==> src/rtl/intersection_phase_scheduler.sv <==
// Two-road intersection sequencer with a pedestrian walk phase. Greens extend while the
// opposite road is idle, roads alternate fairly, and a pending walk request pre-empts the next green.
module intersection_phase_scheduler #(
  parameter int unsigned CW        = 6,
  parameter int unsigned GREEN_MIN = 10,
  parameter int unsigned GREEN_MAX = 30,
  parameter int unsigned YELLOW_T  = 5,
  parameter int unsigned ALLRED_T  = 2,
  parameter int unsigned WALK_T    = 8
) (
  input  logic          clk,
  input  logic          rst_n,
  input  logic          enable,
  input  logic          req_ns,
  input  logic          req_ew,
  input  logic          ped_req,
  output logic [2:0]    ns_light,
  output logic [2:0]    ew_light,
  output logic          walk,
  output logic [2:0]    phase,
  output logic [CW-1:0] timer
);

  typedef enum logic [2:0] {
    S_IDLE  = 3'd0,
    S_NS_G  = 3'd1,
    S_NS_Y  = 3'd2,
    S_ALL_R = 3'd3,
    S_EW_G  = 3'd4,
    S_EW_Y  = 3'd5,
    S_PED   = 3'd6
  } state_e;

  typedef enum logic {
    ROAD_NS = 1'b0,
    ROAD_EW = 1'b1
  } road_e;

  localparam logic [2:0] LAMP_G = 3'b001;
  localparam logic [2:0] LAMP_Y = 3'b010;
  localparam logic [2:0] LAMP_R = 3'b100;

  // Last-cycle timer values for each timed state.
  localparam logic [CW-1:0] T_GMIN = CW'(GREEN_MIN - 1);
  localparam logic [CW-1:0] T_GMAX = CW'(GREEN_MAX - 1);
  localparam logic [CW-1:0] T_Y    = CW'(YELLOW_T - 1);
  localparam logic [CW-1:0] T_AR   = CW'(ALLRED_T - 1);
  localparam logic [CW-1:0] T_W    = CW'(WALK_T - 1);

  state_e        state_q, state_d;
  road_e         last_q, last_d;
  logic          ped_pend_q, ped_pend_d;
  logic [CW-1:0] timer_q, timer_d;
  logic [2:0]    ns_light_q, ns_light_d;
  logic [2:0]    ew_light_q, ew_light_d;
  logic          walk_q, walk_d;
  logic          hold_timer;
  logic          ns_other, ew_other;

  assign ns_other = req_ew | ped_pend_q;
  assign ew_other = req_ns | ped_pend_q;

  always_ff @(posedge clk or negedge rst_n) begin
    if (!rst_n) begin
      state_q    <= S_IDLE;
      last_q     <= ROAD_EW;
      ped_pend_q <= 1'b0;
      timer_q    <= '0;
      ns_light_q <= LAMP_R;
      ew_light_q <= LAMP_R;
      walk_q     <= 1'b0;
    end else begin
      state_q    <= state_d;
      last_q     <= last_d;
      ped_pend_q <= ped_pend_d;
      timer_q    <= timer_d;
      ns_light_q <= ns_light_d;
      ew_light_q <= ew_light_d;
      walk_q     <= walk_d;
    end
  end

  // Next-state, timer and walk-request bookkeeping.
  always_comb begin
    state_d    = state_q;
    last_d     = last_q;
    hold_timer = 1'b0;

    case (state_q)
      S_IDLE: begin
        if (enable) state_d = S_ALL_R;
      end
      S_NS_G: begin
        if (!enable)                          state_d = S_NS_Y;
        else if (ns_other && timer_q >= T_GMIN) state_d = S_NS_Y;
        else if (timer_q >= T_GMAX)             hold_timer = 1'b1;
      end
      S_EW_G: begin
        if (!enable)                          state_d = S_EW_Y;
        else if (ew_other && timer_q >= T_GMIN) state_d = S_EW_Y;
        else if (timer_q >= T_GMAX)             hold_timer = 1'b1;
      end
      S_NS_Y: begin
        if (timer_q == T_Y) begin
          state_d = S_ALL_R;
          last_d  = ROAD_NS;
        end
      end
      S_EW_Y: begin
        if (timer_q == T_Y) begin
          state_d = S_ALL_R;
          last_d  = ROAD_EW;
        end
      end
      S_ALL_R: begin
        if (timer_q == T_AR) begin
          if (!enable)                state_d = S_IDLE;
          else if (ped_pend_q)        state_d = S_PED;
          else if (last_q == ROAD_EW) state_d = S_NS_G;
          else                        state_d = S_EW_G;
        end
      end
      S_PED: begin
        if (timer_q == T_W) state_d = S_ALL_R;
      end
      default: state_d = S_IDLE;
    endcase

    if (state_d != state_q) timer_d = '0;
    else if (hold_timer)    timer_d = timer_q;
    else                    timer_d = timer_q + CW'(1);

    // Entering the walk consumes the request, even if the button is still held.
    if (state_d == S_PED && state_q != S_PED) ped_pend_d = 1'b0;
    else if (ped_req && state_q != S_PED)     ped_pend_d = 1'b1;
    else                                      ped_pend_d = ped_pend_q;
  end

  // Lamp codes registered from the next state so they always track state_q.
  always_comb begin
    ns_light_d = LAMP_R;
    ew_light_d = LAMP_R;
    walk_d     = 1'b0;
    case (state_d)
      S_NS_G:  ns_light_d = LAMP_G;
      S_NS_Y:  ns_light_d = LAMP_Y;
      S_EW_G:  ew_light_d = LAMP_G;
      S_EW_Y:  ew_light_d = LAMP_Y;
      S_PED:   walk_d     = 1'b1;
      default: ;
    endcase
  end

  assign ns_light = ns_light_q;
  assign ew_light = ew_light_q;
  assign walk     = walk_q;
  assign phase    = state_q;
  assign timer    = timer_q;

endmodule
==> config.mk <==
export PLATFORM = ihp-sg13g2
export DESIGN_NAME = intersection_phase_scheduler
export DESIGN_NICKNAME = d
export VERILOG_FILES = /design/src/rtl/intersection_phase_scheduler.sv
export SDC_FILE = /design/constraint.sdc
export NUM_CORES = 1
export LEC_CHECK = 0
export CAP_MARGIN = 20
export CORE_MARGIN = 20
export CORE_UTILIZATION = 41
export DETAILED_ROUTE_END_ITERATION = 16
export DONT_BUFFER_PORTS = 1
export GPL_TIMING_DRIVEN = 1
export PLACE_DENSITY = 0.64
export SYNTH_ARGS = -nofsm -noshare
export SYNTH_HDL_FRONTEND = slang
export SYNTH_SLANG_ARGS = --single-unit
==> constraint.sdc <==
create_clock -name clk -period 1.74 [get_ports clk]
set_clock_uncertainty 0.05 [all_clocks]
set_input_delay 0.348 -clock clk [delete_from_list [all_inputs] [get_ports clk]]
set_output_delay 0.348 -clock clk [all_outputs]
set_load 0.005 [all_outputs]
==> impl_metrics.json, run 1 <==
{
  "outcome": "complete, no violations",
  "switching_share_pct": 32.4,
  "endpoint_kind": "register",
  "peakVddDrop_v": 0.00521,
  "drv_cap": 0,
  "slew_violations": 0,
  "finalCritPeriodShare_pct": 90.4,
  "regArea_um2": 882,
  "cts_setup_buffers": 0,
  "synth.area.top_cells": "dfrbpq_1 46%, nor2_1 6.8%, o21ai_1 5.7%, nand3_1 4.7%, inv_1 4.0%",
  "fillers": 284,
  "multi_input_area_um2": 907,
  "vias": 918,
  "p_int_uw": 994,
  "synth_comb_area_leader": "simple AND/OR/NAND/NOR gates",
  "post_drt_wl_per_cell_um": 24.7,
  "ys_top_cells_by_count": "18 x dfrbpq_1, 18 x nor2_1, 14 x inv_1",
  "core_um2": 4350,
  "drive_gt1_share_pct": 5.56,
  "finalCriticalPeriod_ns": 1.57,
  "grt_overflow": 0,
  "fin_tns_setup_ns": 0,
  "post-route-worst-setup-slack_ns": 0.167,
  "hpwl_mm": 2.83,
  "dr_wl_metal4_um": 78,
  "combinationalPowerShare_pct": 36.2,
  "drv_fanout": 0,
  "grt_max_degree": 19,
  "fin_nets": 150,
  "worst_pin_slew_ns": 0.311,
  "synth_area_leader_cell": "dfrbpq_1",
  "die_w_um": 108,
  "highest_layer": "Metal4",
  "rsz0062_at_grt": "no",
  "pwr-share-clk_pct": 10.2,
  "ys_seq_area_share_pct": 46.2,
  "start_util_pct": 43.9,
  "syn-num-nets": 139,
  "r2r_end": "ns_light[2]$_DFF_PN1_",
  "drc_errors": 0,
  "drt_iter0_drc": 67,
  "muxShareOfSynthArea_pct": 0,
  "avgSynthCellArea_um2": 14.4,
  "tap_cells": 0,
  "antennaDiodeCount": 0,
  "slew_headroom_pct": 87.6,
  "p_per_area_nw_per_um2": 743,
  "cts_buffers": 5,
  "r2r_cells": 7,
  "track_usage_pct": 4.49,
  "power_frac_seq_pct": 53.6,
  "htreeDepth": 2,
  "setup_viol": 0,
  "hold_class": "in2async",
  "rrSetupSlack_ns": 0.17,
  "startpoint_type": "register",
  "area.growth.synth_to_final_pct": 3.61,
  "regToRegStartpoint": "timer[3]$_DFFE_PN0P_",
  "wl_mm": 3.56,
  "synth_simple_gate_area_share_pct": 31.0,
  "syn_area_um2": 1910,
  "clk_pin_slew_worst_paths_ns": 0.06,
  "cts_buffer_depth": 2,
  "required_ns": 1.76,
  "clock_latency_ns": 0.19,
  "crit_fanout": 6,
  "grt_pass1_wl_mm": 5.75,
  "critPathLaunch": "timer[3]$_DFFE_PN0P_",
  "ant_nets": 0,
  "cts_resized": 0,
  "dp_worst_setup_slack_ns": 0.191,
  "synthCells": 133,
  "cts_tree": "done",
  "synthDistinctLibCells": 26,
  "crit_end": "ns_light[2]$_DFF_PN1_",
  "p_leak_uw": 0.151,
  "cts_sinks": 18,
  "ios": 22,
  "wl_metal3_mm": 1.54,
  "grt_pass1_vias": 902,
  "hold_violations": 0,
  "antenna_found_initial": 0,
  "rows": 17,
  "p_sw_uw": 477,
  "holdBufCountCts": 0,
  "cts_root_buf": "buf_2",
  "die_y_um": 108,
  "wl_metal2_mm": 1.94,
  "arrival_ns": 1.60,
  "synthFlopType": "dfrbpq_1",
  "fmax_ghz": 0.636,
  "synth_xor_xnor_area_share_pct": 3.04,
  "globalplace.congestion": 0.496,
  "die-area_um2": 11700,
  "path_class": "reg2reg",
  "synth_compound_area_share_pct": 13.5,
  "io_buffers": 0,
  "synth_top_area_share_pct": 46.2,
  "first_pass_iters": 4,
  "ys_ff_latch": 18,
  "ys_warn_count": 1,
  "viasPerCell": 6.38
}
## cell usage in the layout, fill, tap and decap left out
| cell type | netlist | final |
|---|---|---|
| nor2_1 | 18 | 18 |
| dfrbpq_1 | 18 | 18 |
| inv_1 | 14 | 16 |
| o21ai_1 | 12 | 12 |
| nand3_1 | 10 | 10 |
| nand2_1 | 9 | 9 |
| buf_1 | 3 | 8 |
| nor3_1 | 7 | 7 |
| a21oi_1 | 6 | 6 |
| or2_1 | 5 | 5 |
| nand2b_1 | 5 | 5 |
| and2_1 | 5 | 5 |
| buf_2 | 0 | 5 |
| a221oi_1 | 3 | 3 |
| xor2_1 | 3 | 3 |
| a21o_1 | 2 | 2 |
| nor2b_1 | 2 | 2 |
| nand4_1 | 2 | 2 |
| or3_1 | 1 | 1 |
| nor4_1 | 1 | 1 |
| nor2b_2 | 1 | 1 |
| nor3_2 | 1 | 1 |
| a21oi_2 | 1 | 1 |
| a22oi_1 | 1 | 1 |
| and3_1 | 1 | 1 |
| xnor2_1 | 1 | 1 |
## area by class of cell
| class | count | share of cell area [%] |
|---|---|---|
| multi-input cells | 97 | 45.8 |
| flip-flops and latches | 18 | 44.5 |
| inverters | 14 | 3.85 |
| repair buffers | 8 | 2.93 |
| clock buffers | 5 | 2.29 |
| clock inverters | 2 | 0.550 |
## metal layers
| layer | global-route usage (%) | vias to the layer above |
|---|---|---|
| Metal1 | - | 477 |
| Metal2 | 11.7 | 421 |
| Metal3 | 6.87 | 20 |
| Metal4 | 0 | 0 |
| Metal5 | 0 | - |
## power groups by stage
stage / clock network (uW) / logic (uW) / registers [uW]
after floorplan: 0 / 408 / 793
after global placement: 0 / 520 / 802
after detailed placement: 0 / 532 / 803
after CTS: 153 / 534 / 794
after global routing: 168 / 600 / 803
final: 150 / 533 / 789
## registers in the layout, summed over array words and instances, names as in the netlist
signal	cells
ew_light	3
timer	6
walk	1
ns_light	3
last_q	1
phase	3
ped_pend_q	1
## critical path, stage by stage, from the launching register on
cell and delay (ns):
dfrbpq_1 0.26, nor3_2 0.14, nand3_1 0.18, a221oi_1 0.22, nand2b_1 0.12, nand4_1 0.24, or2_1 0.18, a21oi_2 0.07
## kinds of logic after synthesis
logic type	Yosys count
AND/OR/NAND/NOR	68
AO/OA/AOI/OAI	25
flip-flops	18
buffers and inverters	18
XOR/XNOR	4
## stage by stage
stage / instances / util [%] / power [uW] / hold WS (ns) / instance area, um^2
5_1_grt: 144 / 45.5 / 1570 / 0.177 / 1980
6_report: 144 / 45.5 / 1470 / 0.197 / 1980
3_3_place_gp: 137 / 44.2 / 1320 / 0.243 / 1920
4_1_cts: 144 / 45.5 / 1480 / 0.198 / 1980
2_1_floorplan: 133 / - / 1200 / 0.229 / 1910
3_5_place_dp: 137 / 44.2 / 1330 / 0.251 / 1920
## worst min path at each step
stage | startpoint | end | slack, ns | cells after the start
final | rst_n | timer[1]$_DFFE_PN0P_ | 0.20 | 0
after global routing | rst_n | timer[1]$_DFFE_PN0P_ | 0.18 | 0
after floorplan | last_q$_DFFE_PN1P_ | last_q$_DFFE_PN1P_ | 0.23 | 2
after global placement | last_q$_DFFE_PN1P_ | last_q$_DFFE_PN1P_ | 0.24 | 2
after detailed placement | last_q$_DFFE_PN1P_ | last_q$_DFFE_PN1P_ | 0.25 | 2
after CTS | rst_n | timer[1]$_DFFE_PN0P_ | 0.20 | 0
No activity file was read; power rests on OpenSTA's default activity.
==> run 2, diff against run 1 <==
==> constraint.sdc (replaced) <==
create_clock -name clk -period 1.7 [get_ports clk]
set_clock_uncertainty 0.05 [all_clocks]
set_input_delay 0.34 -clock clk [delete_from_list [all_inputs] [get_ports clk]]
set_output_delay 0.34 -clock clk [all_outputs]
set_load 0.005 [all_outputs]
==> impl_metrics.json, run 2 (synthesis gave the netlist of run 1 again) <==
{
  "die-area_um2": 11700,
  "p_leak_uw": 0.153,
  "post-route-worst-setup-slack_ns": 0.164,
  "die_w_um": 108,
  "first_pass_iters": 4,
  "cts_buffer_depth": 2,
  "setup_viol": 0,
  "ios": 22,
  "path_class": "reg2reg",
  "clock_latency_ns": 0.19,
  "endpoint_kind": "register",
  "hold_violations": 0,
  "cpPeakStageDelay_ns": 0.25,
  "drv_fanout": 0,
  "cts_tree": "done",
  "start_util_pct": 43.9,
  "rsz0062_at_grt": "no",
  "antenna_found_initial": 0,
  "drive_gt1_share_pct": 5.67,
  "fin_nets": 147,
  "clk_pin_slew_worst_paths_ns": 0.06,
  "startpoint_type": "register",
  "wl_metal3_mm": 1.57,
  "die_y_um": 108,
  "hpwl_mm": 2.78,
  "holdBufCountCts": 0,
  "final_cell_mix": "18 x nor2_1, 18 x dfrbpq_1, 16 x inv_1",
  "dr_wl_metal4_um": 72,
  "grt_max_degree": 19,
  "finalCritPeriodShare_pct": 90.3,
  "track_usage_pct": 4.15,
  "power_uw": 1490,
  "crit_fanout": 6,
  "combinationalPowerShare_pct": 33.9,
  "grt_pass1_vias": 820,
  "pwr-share-clk_pct": 10.3,
  "vias": 886,
  "ant_nets": 0,
  "cts_setup_buffers": 0,
  "slowest_stage": "dfrbpq_1",
  "fin_tns_setup_ns": 0,
  "slew_headroom_pct": 86.9,
  "worst_hold_slack_ns": 0.191,
  "grt_pass1_wl_mm": 5.26,
  "globalplace.congestion": 0.494,
  "p_per_area_nw_per_um2": 763,
  "cts_sinks": 18,
  "peakVddDrop_v": 0.00590,
  "tap_cells": 0,
  "largest_reg_flops": 6,
  "p_sw_uw": 485,
  "cts_buffers": 5,
  "outcome": "complete, no violations",
  "wl_mm": 3.53,
  "switching_share_pct": 32.5,
  "power_frac_seq_pct": 55.8,
  "required_ns": 1.72,
  "fmax_ghz": 0.651,
  "wl_metal2_mm": 1.88,
  "htreeDepth": 2,
  "stdcell_area_um2": 1960,
  "viasPerCell": 6.28,
  "core_um2": 4350,
  "arrival_ns": 1.55,
  "rows": 17,
  "drt_iter0_drc": 64,
  "grt_overflow": 0,
  "drc_errors": 0,
  "p_int_uw": 1010,
  "post_drt_wl_per_cell_um": 25.0,
  "antennaDiodeCount": 0,
  "io_buffers": 0,
  "critical_path.cell_chain": "nor3_2 -> nand3_1 -> a221oi_1 -> nand2b_1 -> nand4_1 -> or2_1 -> a21oi_2",
  "worst_pin_slew_ns": 0.329,
  "drv_cap": 0,
  "area.growth.synth_to_final_pct": 2.47,
  "hold_class": "in2async",
  "place_area_um2": 1900,
  "dp_worst_setup_slack_ns": 0.188,
  "finalCriticalPeriod_ns": 1.54,
  "slew_violations": 0,
  "cts_root_buf": "buf_2",
  "cts_resized": 0
}
run 2: worst max-delay path: cells and delay by family, from the launching register on:
family          cells  cell delay (ns)
flops               1             0.25
simple gates        5             0.79
compound gates      2             0.31
run 2: power groups by stage:
| stage | clock network, uW | logic, uW | registers, uW |
|---|---|---|---|
| 2_1_floorplan | 0 | 418 | 812 |
| 3_3_place_gp | 0 | 495 | 849 |
| 3_5_place_dp | 0 | 504 | 849 |
| 4_1_cts | 158 | 506 | 839 |
| 5_1_grt | 170 | 565 | 850 |
| 6_report | 154 | 507 | 834 |
run 2: layout make-up:
type                            count  area (um^2)
Sequential cell                    18          882
Clock inverter                      2         10.9
Fill cell                         283         2390
Timing Repair Buffer                5         36.3
Multi-Input combinational cell     97          907
Clock buffer                        5         45.4
Inverter                           14         76.2
run 2: final timing paths:
path	from	endpoint	slack [ns]	depth (start not counted)
min in group clk	ped_req	ped_pend_q$_DFFE_PN0P_	0.21	2
worst min register to register	last_q$_DFFE_PN1P_	last_q$_DFFE_PN1P_	0.26	2
worst min-delay path	rst_n	timer[2]$_DFFE_PN0P_	0.19	0
worst max-delay path	timer[3]$_DFFE_PN0P_	ns_light[2]$_DFF_PN1_	0.16	7
max in group asynchronous	rst_n	ns_light[2]$_DFF_PN1_	1.38	0
worst max register to register	timer[3]$_DFFE_PN0P_	ns_light[2]$_DFF_PN1_	0.16	7
run 2: layer usage:
layer | track usage [%] | share of wire (%)
Metal3 | 6.72 | 45
Metal4 | 0 | 2.0
Metal2 | 10.3 | 53
Metal5 | 0 | 0
run 2: per-stage QoR:
stage | utilization (%) | cells
4_1_cts | 45.0 | 141
3_5_place_dp | 43.7 | 134
3_3_place_gp | 43.7 | 134
5_1_grt | 45.0 | 141
6_report | 45.0 | 141
2_1_floorplan | - | 133
==> run 3, diff against run 2 <==
==> constraint.sdc (replaced) <==
create_clock -name clk -period 1.6 [get_ports clk]
set_clock_uncertainty 0.05 [all_clocks]
set_input_delay 0.32 -clock clk [delete_from_list [all_inputs] [get_ports clk]]
set_output_delay 0.32 -clock clk [all_outputs]
set_load 0.005 [all_outputs]
==> impl_metrics.json, run 3 (synthesis gave the netlist of run 1 again) <==
{
  "htreeDepth": 2,
  "tap_cells": 0,
  "wl_mm": 3.46,
  "hold_violations": 0,
  "slew_violations": 0,
  "cp_top_family": "simple AND/OR/NAND/NOR gates",
  "finalCriticalPeriod_ns": 1.46,
  "track_usage_pct": 4.35,
  "p_sw_uw": 514,
  "cts_buffer_depth": 2,
  "clk_pin_slew_worst_paths_ns": 0.07,
  "rrSetupSlack_ns": 0.14,
  "antenna_found_initial": 0,
  "crit_buf_inv": 0,
  "setup_viol": 0,
  "multi_input_area_um2": 918,
  "cts_sinks": 18,
  "r2r_end": "ns_light[2]$_DFF_PN1_",
  "pwr-share-clk_pct": 10.6,
  "critical_path.cell_chain": "nor3_2 -> nand3_1 -> a221oi_1 -> nand2b_1 -> nand4_1 -> or2_1 -> a21oi_2",
  "die-area_um2": 11700,
  "finalCritPeriodShare_pct": 91.6,
  "viasPerCell": 6.27,
  "start_util_pct": 43.9,
  "p_leak_uw": 0.152,
  "combinationalPowerShare_pct": 33.6,
  "regToRegStartpoint": "timer[3]$_DFFE_PN0P_",
  "drt_iter0_drc": 80,
  "grt_pass1_vias": 882,
  "place_area_um2": 1920,
  "cts_buffers": 5,
  "stdcell_area_um2": 1980,
  "largest_reg_flops": 6,
  "grt_max_degree": 19,
  "drv_fanout": 0,
  "cts_tree": "done",
  "required_ns": 1.62,
  "p_per_area_nw_per_um2": 802,
  "drc_errors": 0,
  "drv_cap": 0,
  "die_w_um": 108,
  "power_frac_seq_pct": 55.8,
  "post_drt_wl_per_cell_um": 24.2,
  "antennaDiodeCount": 0,
  "fillers": 278,
  "worst_pin_slew_ns": 0.316,
  "first_pass_iters": 5,
  "p_int_uw": 1080,
  "slew_headroom_pct": 87.4,
  "crit_end": "ns_light[2]$_DFF_PN1_",
  "drive_gt1_share_pct": 6.99,
  "startpoint_type": "register",
  "rsz0062_at_grt": "no",
  "path_class": "reg2reg",
  "endpoint_kind": "register",
  "ant_nets": 0,
  "final_cell_mix": "18 x nor2_1, 17 x dfrbpq_1, 16 x inv_1",
  "cpPeakStageDelay_ns": 0.26,
  "hpwl_mm": 2.76,
  "io_buffers": 0,
  "peakVddDrop_v": 0.00726,
  "rows": 17,
  "globalplace.congestion": 0.496,
  "outcome": "complete, no violations",
  "arrival_ns": 1.48,
  "slowest_stage": "dfrbpq_1",
  "final_common_cell": "nor2_1",
  "core_um2": 4350,
  "die_y_um": 108,
  "grt_overflow": 0,
  "fin_tns_setup_ns": 0,
  "area.growth.synth_to_final_pct": 3.89,
  "fin_nets": 149,
  "vias": 897,
  "crit_fanout": 6,
  "r2r_cells": 7,
  "critPathLaunch": "timer[3]$_DFFE_PN0P_",
  "cp.depth": 7,
  "ios": 22,
  "fmax_ghz": 0.683,
  "regArea_um2": 884,
  "clock_latency_ns": 0.20,
  "switching_share_pct": 32.3,
  "grt_pass1_wl_mm": 5.61,
  "hold_class": "in2async",
  "cts_root_buf": "buf_2"
}
run 3: worst register-to-register path: cells and delay by family, from the launching register on:
kind | cells | stage delay (ns)
AND/OR/NAND/NOR | 5 | 0.76
AO/OA/AOI/OAI | 2 | 0.26
flip-flops | 1 | 0.26
run 3: through the flow:
step / worst slack, ns / hold slack [ns] / total power [uW] / instances / util [%]
2_1_floorplan: 0.310 / 0.229 / 1310 / 133 / -
4_1_cts: 0.0808 / 0.163 / 1600 / 143 / 45.3
5_1_grt: 0.0140 / 0.145 / 1710 / 143 / 45.6
6_report: 0.135 / 0.164 / 1590 / 143 / 45.6
3_5_place_dp: 0.113 / 0.253 / 1440 / 136 / 44.1
3_3_place_gp: 0.153 / 0.249 / 1420 / 136 / 44.1
run 3: repair_timing:
action	4_1_cts	5_1_grt
hold buffers	0	0
gates resized for setup	0	2
setup endpoints to repair	0	7
setup buffers	0	0
run 3: final cells by class:
class / count / area share [%]
timing repair buffer: 7 / 2.56
clock buffer: 5 / 2.29
sequential: 18 / 44.5
inverter: 14 / 3.84
multi-input combinational: 97 / 46.3
clock inverter: 2 / 0.548
run 3: how the worst min path moves through the flow:
stage,startpoint,depth (start not counted),to
2_1_floorplan,last_q$_DFFE_PN1P_,2,last_q$_DFFE_PN1P_
3_3_place_gp,last_q$_DFFE_PN1P_,2,last_q$_DFFE_PN1P_
3_5_place_dp,last_q$_DFFE_PN1P_,2,last_q$_DFFE_PN1P_
4_1_cts,rst_n,0,timer[4]$_DFFE_PN0P_
5_1_grt,rst_n,0,timer[4]$_DFFE_PN0P_
6_report,rst_n,0,timer[5]$_DFFE_PN0P_
run 3: power by group through the flow:
stage               clock network, uW  registers (uW)  logic (uW)
floorplan                           0             862         444
global placement                    0             902         521
detailed placement                  0             903         532
CTS                               175             893         531
global route                      194             908         605
finish                            168             889         535
run 3: metal layers:
layer   up-vias  GRT usage, %  routed length (um)
Metal5        -             0                   0
Metal4        0         0.121                  82
Metal3       25          6.96                1580
Metal2      394          10.8                1790
Metal1      478             -                   -
